===== src/rtl/demux1to2_deser_if.sv =====
// Stream bundle for demux1to2_deser: serial bit input on one side, H/G word-pair output on the other.
// The slave modport is the deserialiser's view; the master modport is the producer/consumer view.
interface demux1to2_deser_if #(
  parameter int WIDTH = 4
);
  logic             din;
  logic             din_valid;
  logic             din_ready;
  logic             sel;
  logic [WIDTH-1:0] h_out;
  logic [WIDTH-1:0] g_out;
  logic             out_valid;
  logic             out_ready;
  logic             perr;

  modport master (
    output din, din_valid, out_ready,
    input  din_ready, sel, h_out, g_out, out_valid, perr
  );

  modport slave (
    input  din, din_valid, out_ready,
    output din_ready, sel, h_out, g_out, out_valid, perr
  );
endinterface


===== src/rtl/demux1to2_deser.sv =====
// 1:2 serial demux/deserialiser: even bits build the H word, odd bits the G word, LSB-first.
// Define DEMUX_PARITY_CHK_EN to append one even-parity bit per frame and report it on perr.
module demux1to2_deser #(
  parameter int WIDTH = 4
) (
  input  logic               clk,
  input  logic               rst,
  demux1to2_deser_if.slave   bus
);

`ifdef DEMUX_PARITY_CHK_EN
  localparam bit PAR_EN = 1'b1;
`else
  localparam bit PAR_EN = 1'b0;
`endif

  localparam int NDATA = 2 * WIDTH;
  localparam int NBITS = NDATA + (PAR_EN ? 1 : 0);
  localparam int CW    = $clog2(NBITS + 1);

  typedef enum logic {COLLECT, FULL} state_t;

  state_t           r_state, w_stateNext;
  logic [CW-1:0]    r_cnt, w_cntNext;
  logic             r_sel, w_selNext;
  logic [WIDTH-1:0] r_hSh, r_gSh, w_hShNext, w_gShNext;
  logic [WIDTH-1:0] r_h, r_g, w_hNext, w_gNext;
  logic [WIDTH-1:0] w_hIns, w_gIns;
  logic             r_par, w_parNext, w_parIns;
  logic             r_valid, w_validNext;
  logic             r_perr, w_perrNext;
  logic             w_accept, w_isData, w_last, w_outFree;

  assign bus.din_ready = (r_state == COLLECT) && !rst;
  assign w_accept      = bus.din_valid && bus.din_ready;
  assign w_isData      = r_cnt < CW'(NDATA);
  assign w_last        = r_cnt == CW'(NBITS - 1);
  assign w_outFree     = !r_valid || bus.out_ready;

  // Shift registers including the bit on the wire, so a finishing frame can load the output directly.
  assign w_hIns   = (w_isData && !r_sel) ? {bus.din, r_hSh[WIDTH-1:1]} : r_hSh;
  assign w_gIns   = (w_isData &&  r_sel) ? {bus.din, r_gSh[WIDTH-1:1]} : r_gSh;
  assign w_parIns = r_par ^ bus.din;

  always_comb begin
    w_stateNext = r_state;
    w_cntNext   = r_cnt;
    w_selNext   = r_sel;
    w_hShNext   = r_hSh;
    w_gShNext   = r_gSh;
    w_parNext   = r_par;
    w_hNext     = r_h;
    w_gNext     = r_g;
    w_perrNext  = r_perr;
    w_validNext = r_valid && !bus.out_ready;
    unique case (r_state)
      COLLECT: begin
        if (w_accept) begin
          w_hShNext = w_hIns;
          w_gShNext = w_gIns;
          w_parNext = w_parIns;
          w_selNext = w_isData ? !r_sel : r_sel;
          w_cntNext = r_cnt + CW'(1);
          if (w_last) begin
            w_cntNext = '0;
            w_selNext = 1'b0;
            if (w_outFree) begin
              w_hNext     = w_hIns;
              w_gNext     = w_gIns;
              w_perrNext  = w_parIns;
              w_validNext = 1'b1;
              w_parNext   = 1'b0;
            end else begin
              w_stateNext = FULL;
            end
          end
        end
      end
      FULL: begin
        // Output is necessarily occupied here; swap in the held frame as the old one leaves.
        if (bus.out_ready) begin
          w_hNext     = r_hSh;
          w_gNext     = r_gSh;
          w_perrNext  = r_par;
          w_validNext = 1'b1;
          w_parNext   = 1'b0;
          w_stateNext = COLLECT;
        end
      end
      default: w_stateNext = COLLECT;
    endcase
  end

  always_ff @(posedge clk or posedge rst) begin
    if (rst) begin
      r_state <= COLLECT;
      r_cnt   <= '0;
      r_sel   <= 1'b0;
      r_hSh   <= '0;
      r_gSh   <= '0;
      r_par   <= 1'b0;
      r_h     <= '0;
      r_g     <= '0;
      r_perr  <= 1'b0;
      r_valid <= 1'b0;
    end else begin
      r_state <= w_stateNext;
      r_cnt   <= w_cntNext;
      r_sel   <= w_selNext;
      r_hSh   <= w_hShNext;
      r_gSh   <= w_gShNext;
      r_par   <= w_parNext;
      r_h     <= w_hNext;
      r_g     <= w_gNext;
      r_perr  <= w_perrNext;
      r_valid <= w_validNext;
    end
  end

  assign bus.sel       = r_sel;
  assign bus.h_out     = r_h;
  assign bus.g_out     = r_g;
  assign bus.out_valid = r_valid;
  assign bus.perr      = PAR_EN ? r_perr : 1'b0;

endmodule


===== src/flat_wrapper.sv =====
// flat-port wrapper written by rule: the top's interface ports become plain ports
module demux1to2_deser_flat 
#(
  parameter int WIDTH = 4
)
  (clk, rst, bus_din, bus_din_valid, bus_out_ready, bus_din_ready, bus_sel, bus_h_out, bus_g_out, bus_out_valid, bus_perr);
  demux1to2_deser_if #(.WIDTH(WIDTH)) bus_i ();
  input  logic clk;
  input  logic rst;
  input wire logic [$bits(bus_i.din)-1:0] bus_din;
  input wire logic [$bits(bus_i.din_valid)-1:0] bus_din_valid;
  input wire logic [$bits(bus_i.out_ready)-1:0] bus_out_ready;
  output wire logic [$bits(bus_i.din_ready)-1:0] bus_din_ready;
  output wire logic [$bits(bus_i.sel)-1:0] bus_sel;
  output wire logic [$bits(bus_i.h_out)-1:0] bus_h_out;
  output wire logic [$bits(bus_i.g_out)-1:0] bus_g_out;
  output wire logic [$bits(bus_i.out_valid)-1:0] bus_out_valid;
  output wire logic [$bits(bus_i.perr)-1:0] bus_perr;
  assign bus_i.din = bus_din;
  assign bus_i.din_valid = bus_din_valid;
  assign bus_i.out_ready = bus_out_ready;
  assign bus_din_ready = bus_i.din_ready;
  assign bus_sel = bus_i.sel;
  assign bus_h_out = bus_i.h_out;
  assign bus_g_out = bus_i.g_out;
  assign bus_out_valid = bus_i.out_valid;
  assign bus_perr = bus_i.perr;
  demux1to2_deser #(.WIDTH(WIDTH)) u_core (.clk(clk), .rst(rst), .bus(bus_i));
endmodule

===== config.mk =====
export PLATFORM = asap7
export DESIGN_NAME = demux1to2_deser_flat
export DESIGN_NICKNAME = d
export VERILOG_FILES = /design/src/rtl/demux1to2_deser_if.sv /design/src/rtl/demux1to2_deser.sv /design/src/flat_wrapper.sv
export SDC_FILE = /design/constraint.sdc
export NUM_CORES = 1
export LEC_CHECK = 0
export ABC_AREA = 1
export BUFFER_PORTS_ARGS = -buffer_cell BUFx2_ASAP7_75t_R
export CAP_MARGIN = 25
export CORE_MARGIN = 0.5
export CORE_UTILIZATION = 60
export CORNER = WC
export CTS_CLUSTER_DIAMETER = 40
export DETAILED_ROUTE_END_ITERATION = 6
export PLACE_DENSITY = 0.86
export SLEW_MARGIN = 15
export SYNTH_ARGS = -nofsm -noshare
export SYNTH_HDL_FRONTEND = slang
export SYNTH_SLANG_ARGS = --single-unit

===== constraint.sdc =====
# times in ps, capacitances in fF
create_clock -name clk -period 530 [get_ports clk]
set_input_delay 53 -clock clk [delete_from_list [all_inputs] [get_ports clk]]
set_output_delay 53 -clock clk [all_outputs]
set_load 1 [all_outputs]

==> flow_metrics.py, run 1 <==
metrics = {
    "yosys": {
        "synth_compound_area_share_pct": 25.3,
        "synthFlopType": "DFFASRHQNx1",
        "yosys.area.top_type": "DFFASRHQNx1",
        "yosys.area_share.simple_pct": 18.6,
        "netlist_instances": 136,
        "netlist.area_leader.share_pct": 44.1,
        "synthAdderAreaFrac_pct": 0,
        "yosys-top-cells-area": "DFFASRHQNx1 (44%), OAI21x1 (15%), NOR2x1 (6.2%)",
        "synth_seq_cells": 23,
        "syn-cell-area_um2": 19.8,
        "ys_seq_area_share_pct": 44.1,
        "synth_comb_area_leader": "compound AO/OA/AOI/OAI gates",
        "synthMostInstantiatedCell": "OAI21x1",
        "yosys_warnings": 1,
        "syn_area_per_cell_um2": 0.145,
        "ys_types": 24,
        "async_reset_ff_share_pct": 100,
        "synth_common_cells": "OAI21x1 (25), DFFASRHQNx1 (23), INVx1 (17)",
        "synth-xor-area-share_pct": 2.43,
    },
    "sta": {
        "fin_crit_sh_pct": 75.7,
        "setup_tns_ps": 0,
        "slew_headroom_pct": 37.9,
        "setup_viol": 0,
        "setup_ws_ps": 129,
        "max_freq_mhz": 2490,
        "skew_ps": 6.88,
        "worst_slew_pin_slew_ps": 199,
        "slew_viol_final": 0,
        "hold_viol": 0,
        "rsz0062_at_grt": "false",
        "whs_ps": 10.6,
        "fin_crit_ps": 401,
    },
    "drt": {
        "drc": 0,
        "route.vias.total": 1215,
        "drt_wl_total_um": 275,
        "wl_per_cell_um": 1.27,
        "drt-pass1-iter-count": 2,
        "final_antenna_net_count": 0,
        "drtIter0Drc": 54,
        "viasPerCell": 5.63,
    },
    "floorplan": {
        "row_count": 21,
        "dieArea_um2": 45.4,
        "die_x_um": 6.74,
        "floorplan.initialDensity_pct": 61.5,
        "die_height_um": 6.74,
        "core_area_um2": 32.1,
        "pin_count": 17,
    },
    "critical_path": {
        "reg2reg_depth": 5,
        "max_stage_delay_ps": 161,
        "r2r-start": "u_core.r_cnt[3]",
        "crit_arrival_ps": 440,
        "crit_path_end": "u_core.bus.h_out[0]",
        "reg2reg_slack_ps": 129,
        "r2r_end": "u_core.bus.h_out[0]",
        "start_kind": "flop",
        "startpoint": "u_core.r_cnt[3]",
        "timing_worst_setup_path_type": "reg -> reg",
        "cp_max_fo": 10,
        "cp_cell_sequence": "NAND2x2, NOR2x1, AOI21x1, OAI21x1, OAI21x1",
        "path_common_cell": "OAI21x1",
        "cp_slowest_cell": "DFFASRHQNx1",
        "end_kind": "flop",
        "cp_data_required_time_ps": 569,
    },
    "clock_tree": {
        "post-cts-setup-buffer-count": 0,
        "htreeDepth": 1,
        "cts_buffers": 3,
        "root_buffer": "BUFx2",
        "clock_latency_ps": 71,
        "postCtsHoldBufs": 0,
        "clkTransAtPathRegs_ps": 57,
        "cts_tree": "done",
        "cts_resized": 0,
        "clk_path_buf_depth": 2,
        "cts.sinks": 23,
    },
    "pwr": {
        "leakage_uw": 0.196,
        "powerDensity_nw_per_um2": 8390,
        "ir_drop_v": 0.00518,
    },
    "placement": {
        "dp_hpwl_um": 219,
        "place_congestion": 0.490,
        "pre_cts_ws_ps": 140,
        "dpl.cell_count": 212,
        "placement.io_buffers": 15,
    },
    "run": {
        "maxCapViolCount": 0,
    },
    "global_routing": {
        "grt_max_degree": 16,
        "grt_usage_pct": 8.84,
        "grt_pass1_vias": 1118,
        "grt_pass1_wl_um": 487,
        "gr-total-overflow": 0,
    },
    "cells_and_area": {
        "fillers": 168,
        "num_antenna_cells": 0,
        "layout.cells.non_filler": 216,
        "drive_gt1_share_pct": 23.6,
        "syn2layout_area_growth_pct": 15.1,
        "nNetsFinal": 180,
        "post-route-util_pct": 70.8,
    },
    "hold_path": {
        "hp-class": "in -> reg",
    },
    "run_status": {
        "status": "complete, no violations",
    },
}
-- critical path: cells and delay by family (launching register included) --
family             cells  cell delay, ps
DFF                    1             161
AOI/OAI and AO/OA      3             130
and+or+nand+nor        2              77
-- layer usage --
metal | vias to the layer above | routed length (µm) | GRT usage, % | part of all wire [%]
M5 | 0 | 6 | 3.20 | 2.2
M2 | 662 | 101 | 22.4 | 37
M1 | 479 | - | - | -
M3 | 62 | 141 | 16.9 | 51
M4 | 12 | 24 | 1.36 | 8.7
M6 | 0 | 0 | 0 | 0
M7 | - | 0 | 0 | 0
-- placed cells by master (no fill, tap or decap) --
cell type    instances
NOR2x2               3
OA21x2               3
OAI21x1             25
AO21x1              11
NOR3x2               1
DFFASRHQNx1         23
TIEHIx1             23
BUFx2               21
AND3x1               1
AND2x2               1
NAND2x1             11
AOI21x1              6
INVx2                3
AO32x1               1
INVx4                1
NAND2x2              4
XOR2x2               3
INVx1               17
INVx3                1
TIELOx1              1
NOR2x1              14
-- how the worst min path moves through the flow --
stage,startpoint,end,cells past startpoint
2_1_floorplan,bus_din,u_core.bus.h_out[3],2
3_3_place_gp,u_core.bus.h_out[2],u_core.bus.h_out[2],3
3_5_place_dp,u_core.bus.h_out[2],u_core.bus.h_out[2],3
4_1_cts,bus_din,u_core.bus.h_out[3],3
5_1_grt,bus_din,u_core.bus.h_out[3],3
6_report,bus_din,u_core.bus.h_out[3],3
-- state kept, by name, indices dropped and copies added (netlist names) --
signal,count
u_core.r_state,1
u_core.r_hSh,4
u_core.bus.h_out,4
u_core.r_gSh,4
u_core.bus.out_valid,1
u_core.r_cnt,4
u_core.bus.g_out,4
u_core.bus.sel,1
-- metrics by stage --
| stage | power (µW) | instance area (µm²) |
|---|---|---|
| after floorplan | 162 | 20.7 |
| after global placement | 173 | 22.5 |
| after detailed placement | 175 | 22.5 |
| after CTS | 192 | 22.8 |
| after global routing | 200 | 22.8 |
| final | 191 | 22.8 |
-- report_power, final --
part	leakage (µW)	total, µW	switching [µW]	internal [µW]
clock	0.00377	17.5	11.5	6.00
combinational	0.142	94.3	52.3	41.9
sequential	0.0507	79.2	16.7	62.5
-- layout make-up --
cell class | count | area [µm²] | share of cell area, %
Tap cell | 42 | 1.22 | 5.38
Inverter | 22 | 1.08 | 4.74
Sequential cell | 23 | 8.72 | 38.3
Timing Repair Buffer | 17 | 1.24 | 5.45
Clock buffer | 4 | 0.292 | 1.28
Multi-Input combinational cell | 84 | 9.16 | 40.2
Tie cell | 24 | 1.05 | 4.61
-- logic make-up after synthesis --
kind of cell,Yosys count
AO/OA/AOI/OAI,46
XOR/XNOR,3
buffers and inverters,27
flip-flops,23
other,2
AND/OR/NAND/NOR,35
Note: power is estimated with default switching activity, not from simulation.
==> inputs of run 2 (changes only) <==
CORE_UTILIZATION = 52   (was 60)
PLACE_DENSITY = 0.79   (was 0.86)
clock period = 325 ps   (was 530 ps; I/O delays follow)
==> run 2 against run 1 <==
Net effect:
- the flow now finishes with violations (setup timing)
- via count increased by 5.7%
- sequential share of layout area is 3.0 points lower
- global-route usage is 0.52 points lower
- sequential cell count is the same
- die area grew 13%
- critical endpoint is now bus_din_ready
- largest cell class unchanged
- highest routed layer unchanged
==> flow_metrics.py, run 2 (synthesis results as in run 1) <==
metrics = {
    "run_status": {
        "status": "finished, violations left",
        "violations": "setup timing",
    },
    "placement": {
        "dp_hpwl_um": 235,
        "post_dp_cell_area_um2": 23.5,
        "place_congestion": 0.490,
        "dpl.cell_count": 224,
        "placement.io_buffers": 15,
    },
    "critical_path": {
        "max_stage_delay_ps": 124,
        "timing_worst_setup_path_type": "reg -> out",
        "cp_max_fo": 3,
        "cp_slowest_cell": "DFFASRHQNx1",
        "critPathTopFamily": "flip-flops",
        "r2r-start": "u_core.r_state",
        "crit_arrival_ps": 300,
        "cp_data_required_time_ps": 293,
        "reg2reg_slack_ps": -3,
        "critPathBufInv": 3,
        "end_kind": "output port",
        "reg2reg_depth": 8,
        "start_kind": "flop",
        "cp_cell_sequence": "INVx4, NOR2x2, BUFx3, BUFx6f",
        "r2r_end": "u_core.bus.g_out[2]",
    },
    "sta": {
        "slew_viol_final": 0,
        "setup_ws_ps": -7.77,
        "slew_headroom_pct": 57.2,
        "hold_viol": 0,
        "setup_viol": 3,
        "max_freq_mhz": 3010,
        "worst_slew_pin_slew_ps": 137,
        "rsz0062_at_grt": "true",
        "fin_crit_ps": 333,
        "fin_crit_sh_pct": 102,
        "skew_ps": 7.88,
        "whs_ps": 13.0,
    },
    "pwr": {
        "leakage_uw": 0.236,
        "ir_drop_v": 0.00440,
        "powerDensity_nw_per_um2": 13600,
        "fin_total_pwr_uw": 336,
    },
    "cells_and_area": {
        "nNetsFinal": 197,
        "syn2layout_area_growth_pct": 24.9,
        "final_cell_area_um2": 24.7,
        "multi_input_area_um2": 9.21,
        "layout.cells.non_filler": 235,
        "fillers": 209,
        "drive_gt1_share_pct": 30.9,
        "final-seq-area_um2": 8.72,
        "layout_common_cells": "BUFx2 (29), OAI21x1 (25), DFFASRHQNx1 (23), TIEHIx1 (23), INVx1 (17)",
        "layout_commonest_cell": "BUFx2",
        "num_antenna_cells": 0,
    },
    "drt": {
        "route.vias.total": 1284,
        "drc": 0,
        "drtIter0Drc": 54,
        "drt_wl_total_um": 293,
        "final_antenna_net_count": 0,
        "viasPerCell": 5.46,
        "wl_per_cell_um": 1.25,
        "drt-pass1-iter-count": 2,
    },
    "clock_tree": {
        "clkTransAtPathRegs_ps": 63,
        "cts.sinks": 23,
        "clock_latency_ps": 73,
        "root_buffer": "BUFx2",
        "clk_path_buf_depth": 2,
        "cts_buffers": 3,
        "cts_tree": "done",
        "htreeDepth": 1,
    },
    "hold_path": {
        "hp-class": "in -> reg",
        "whs_endpoint": "u_core.bus.h_out[3]",
        "hold_start": "bus_din",
        "hold_depth": 4,
    },
    "floorplan": {
        "pin_count": 17,
        "row_count": 22,
        "die_x_um": 7.17,
        "floorplan.initialDensity_pct": 54.5,
        "dieArea_um2": 51.4,
        "die_height_um": 7.17,
        "core_area_um2": 36.2,
    },
    "global_routing": {
        "grt_pass1_wl_um": 531,
        "grt_usage_pct": 8.32,
        "grt_max_degree": 15,
        "grt_pass1_vias": 1258,
        "gr-total-overflow": 0,
    },
    "run": {
        "maxCapViolCount": 0,
    },
}
-- run 2: changes by cell type in the layout (fill, tap and decap cells not counted) --
cell / change
NOR2x2: +1
BUFx10: +1
NOR2x1: -1
BUFx2: +8
BUFx3: +2
BUFx5: +1
BUFx6f: +5
-- run 2: worst register-to-register path: stages (launching register included) --
cell and delay, ps:
DFFASRHQNx1 117, INVx4 27, NOR2x2 19, BUFx2 33, NAND2x2 13, NOR2x1 18
OAI21x1 18, BUFx6f 37, OAI21x1 21
-- run 2: how the worst max path moves through the flow --
stage / startpoint / end / slack, ps / cells past startpoint
after CTS: u_core.r_state / bus_din_ready / -9 / 4
after detailed placement: u_core.r_cnt[3] / u_core.bus.h_out[2] / -2 / 5
after global placement: u_core.r_cnt[3] / u_core.bus.h_out[2] / 3 / 5
final: u_core.r_state / bus_din_ready / -8 / 4
after global routing: u_core.r_state / bus_din_ready / -18 / 4
after floorplan: u_core.r_cnt[3] / u_core.bus.g_out[0] / -5 / 6
-- run 2: stage by stage --
stage               setup TNS, ps  worst slack [ps]  util, %
global route                -84.3             -17.9     68.1
global placement                0              2.51     64.9
detailed placement          -2.46             -2.46     64.9
floorplan                   -43.6             -5.45        -
finish                      -14.3             -7.77     68.1
CTS                         -18.3             -8.66     67.5
-- run 2: timing repair --
item                       CTS  global route
hold buffers                 3             0
cloned                       0             0
hold endpoints to repair    13             0
setup buffers                2             2
gates resized for setup      3             2
setup endpoints to repair    6            10
-- run 2: routing by layer --
layer  up-vias  global-route usage (%)  wire, µm
M1         513                       -         -
M7           -                       0         0
M3          53                    17.3       155
M6           0                       0         0
M2         708                    19.1       111
M4          10                    1.92        20
M5           0                    2.22         6
-- run 2: cell type report --
type	instances	area share, %
multi-input cells	84	37.3
flip-flops and latches	23	35.3
repair buffers	34	11.8
well taps	44	5.20
inverters	22	4.37
tie cells	24	4.25
clock buffers	4	1.71
-- run 2: where the power goes --
part | leakage (µW) | internal, µW | switching [µW]
registers | 0.0507 | 102 | 22.7
logic | 0.178 | 79.2 | 94.1
clock network | 0.00707 | 17.6 | 20.1
==> inputs of run 3 (changes only) <==
GPL_ROUTABILITY_DRIVEN = 0   (was default)
PLACE_DENSITY = 0.87   (was 0.79)
==> run 3 against run 2 <==
Net effect:
- the run still ends with setup timing unresolved
- sequential power hardly changed
- non-clock buffer count stayed put
- via count is 0.70% lower
- utilization is 0.12 points lower
- clock-buffer cell count stayed put
- critical path depth is 4 higher
- wire length is 6.5% higher
- cell count stayed put
- clock power is 2% lower
- register-to-register slack worse by 3 ps
- critical path type is now reg -> reg
- critical endpoint is now u_core.bus.g_out[1]
- largest cell class unchanged
- largest power group unchanged
==> flow_metrics.py, run 3 (synthesis results as in run 1) <==
metrics = {
    "pwr": {
        "fin_total_pwr_uw": 333,
        "ir_drop_v": 0.00406,
        "powerDensity_nw_per_um2": 13500,
        "leakage_uw": 0.238,
    },
    "critical_path": {
        "cp_slowest_cell": "DFFASRHQNx1",
        "cp_data_required_time_ps": 372,
        "cp_max_fo": 8,
        "crit_arrival_ps": 378,
        "max_stage_delay_ps": 123,
        "cp_cell_sequence": "BUFx3, INVx3, NOR2x1, NAND2x1, NOR2x1, OAI21x1, BUFx6f, OAI21x1",
        "start_kind": "flop",
        "end_kind": "flop",
        "reg2reg_slack_ps": -7,
        "timing_worst_setup_path_type": "reg -> reg",
    },
    "cells_and_area": {
        "layout_commonest_cell": "BUFx2",
        "layout.cells.non_filler": 235,
        "syn2layout_area_growth_pct": 24.6,
        "drive_gt1_share_pct": 30.9,
        "num_antenna_cells": 0,
        "nNetsFinal": 197,
        "post-route-util_pct": 68.0,
        "fillers": 209,
        "layout_common_cells": "BUFx2 (28), OAI21x1 (25), DFFASRHQNx1 (23), TIEHIx1 (23), INVx1 (17)",
    },
    "sta": {
        "max_freq_mhz": 3020,
        "rsz0062_at_grt": "true",
        "fin_crit_sh_pct": 102,
        "slew_viol_final": 0,
        "hold_viol": 0,
        "setup_viol": 10,
        "fin_crit_ps": 332,
        "setup_ws_ps": -6.67,
        "worst_slew_pin_slew_ps": 138,
        "skew_ps": 7.75,
        "slew_headroom_pct": 56.8,
    },
    "placement": {
        "dpl.cell_count": 224,
        "dp_hpwl_um": 257,
        "placement.io_buffers": 15,
    },
    "drt": {
        "final_antenna_net_count": 0,
        "drt_wl_total_um": 312,
        "drt-pass1-iter-count": 4,
        "viasPerCell": 5.43,
        "route.vias.total": 1275,
        "wl_per_cell_um": 1.33,
        "drtIter0Drc": 19,
        "drc": 0,
    },
    "global_routing": {
        "grt_max_degree": 15,
        "gr-total-overflow": 0,
        "grt_pass1_vias": 1295,
        "grt_pass1_wl_um": 558,
        "grt_usage_pct": 8.80,
    },
    "floorplan": {
        "core_area_um2": 36.2,
        "die_height_um": 7.17,
        "row_count": 22,
        "pin_count": 17,
        "dieArea_um2": 51.4,
        "die_x_um": 7.17,
        "floorplan.initialDensity_pct": 54.5,
    },
    "run_status": {
        "violations": "setup timing",
        "status": "finished, violations left",
    },
    "clock_tree": {
        "cts_tree": "done",
        "clkTransAtPathRegs_ps": 61,
        "cts_buffers": 3,
        "clk_path_buf_depth": 2,
        "htreeDepth": 1,
        "cts.sinks": 23,
        "root_buffer": "BUFx2",
        "clock_latency_ps": 73,
    },
    "hold_path": {
        "hp-class": "in -> reg",
    },
    "run": {
        "maxCapViolCount": 0,
    },
}
==> run 3: cell count changes in the layout (fill, tap and decap cells not counted) <==
cell,before,now
BUFx2,29,28
BUFx6f,5,4
BUFx4f,0,1
BUFx3,2,4
BUFx5,1,0
==> run 3: worst paths after layout <==
path | startpoint | endpoint | cells past startpoint
worst min register to register | u_core.bus.h_out[2] | u_core.bus.h_out[2] | 3
worst max-delay path | u_core.r_cnt[3] | u_core.bus.g_out[1] | 8
min in group asynchronous | rst | u_core.r_gSh[3] | 3
worst min-delay path | bus_din | u_core.bus.h_out[3] | 4
worst max register to register | u_core.r_cnt[3] | u_core.bus.g_out[1] | 8
max in group asynchronous | rst | u_core.bus.g_out[3] | 4
==> run 3: layout make-up <==
type / instances / area [µm²] / share of cell area [%]
clock buffer: 4 / 0.423 / 1.72
multi-input combinational: 84 / 9.21 / 37.4
sequential: 23 / 8.72 / 35.4
inverter: 22 / 1.08 / 4.38
tap: 44 / 1.28 / 5.21
tie: 24 / 1.05 / 4.26
timing repair buffer: 34 / 2.87 / 11.7
==> run 3: layer usage <==
layer  track usage, %  vias up  wire length, µm
M1                  -      513                -
M2               18.8      685              102
M3               19.4       66              178
M4               1.59       11               24
M5               3.02        0                6
M6                  0        0                0
M7                  0        -                0
==> run 3: worst max-delay path: cells and delay by family, from the launching register on <==
kind            cells  cell delay (ps)
flops               1              123
buf+inv             3               90
compound gates      2               39
simple gates        3               51
==> run 3: metrics by stage <==
| stage | setup TNS (ps) | area, µm² | hold slack [ps] | setup WS [ps] |
|---|---|---|---|---|
| after floorplan | -43.6 | 20.8 | 41.9 | -5.45 |
| after global placement | 0 | 23.5 | 77.3 | 1.67 |
| after detailed placement | -4.89 | 23.5 | 77.7 | -4.89 |
| after CTS | -58.5 | 24.4 | 0.618 | -7.32 |
| after global routing | -219 | 24.6 | 8.98 | -18.9 |
| final | -46.4 | 24.6 | 13.9 | -6.67 |
==> run 3: where the power goes <==
group          switching (µW)  leakage [µW]  internal, µW
sequential               24.8        0.0507           102
clock                    19.6       0.00707          17.6
combinational            93.2         0.180          75.7
==> run 3: repair_timing <==
action / 4_1_cts / 5_1_grt
endpoints found under the setup margin: 8 / 19
resized for setup: 2 / 2
hold endpoints to repair: 11 / 2
pin swaps: 5 / 2
setup buffers: 3 / 1
hold buffers: 2 / 1
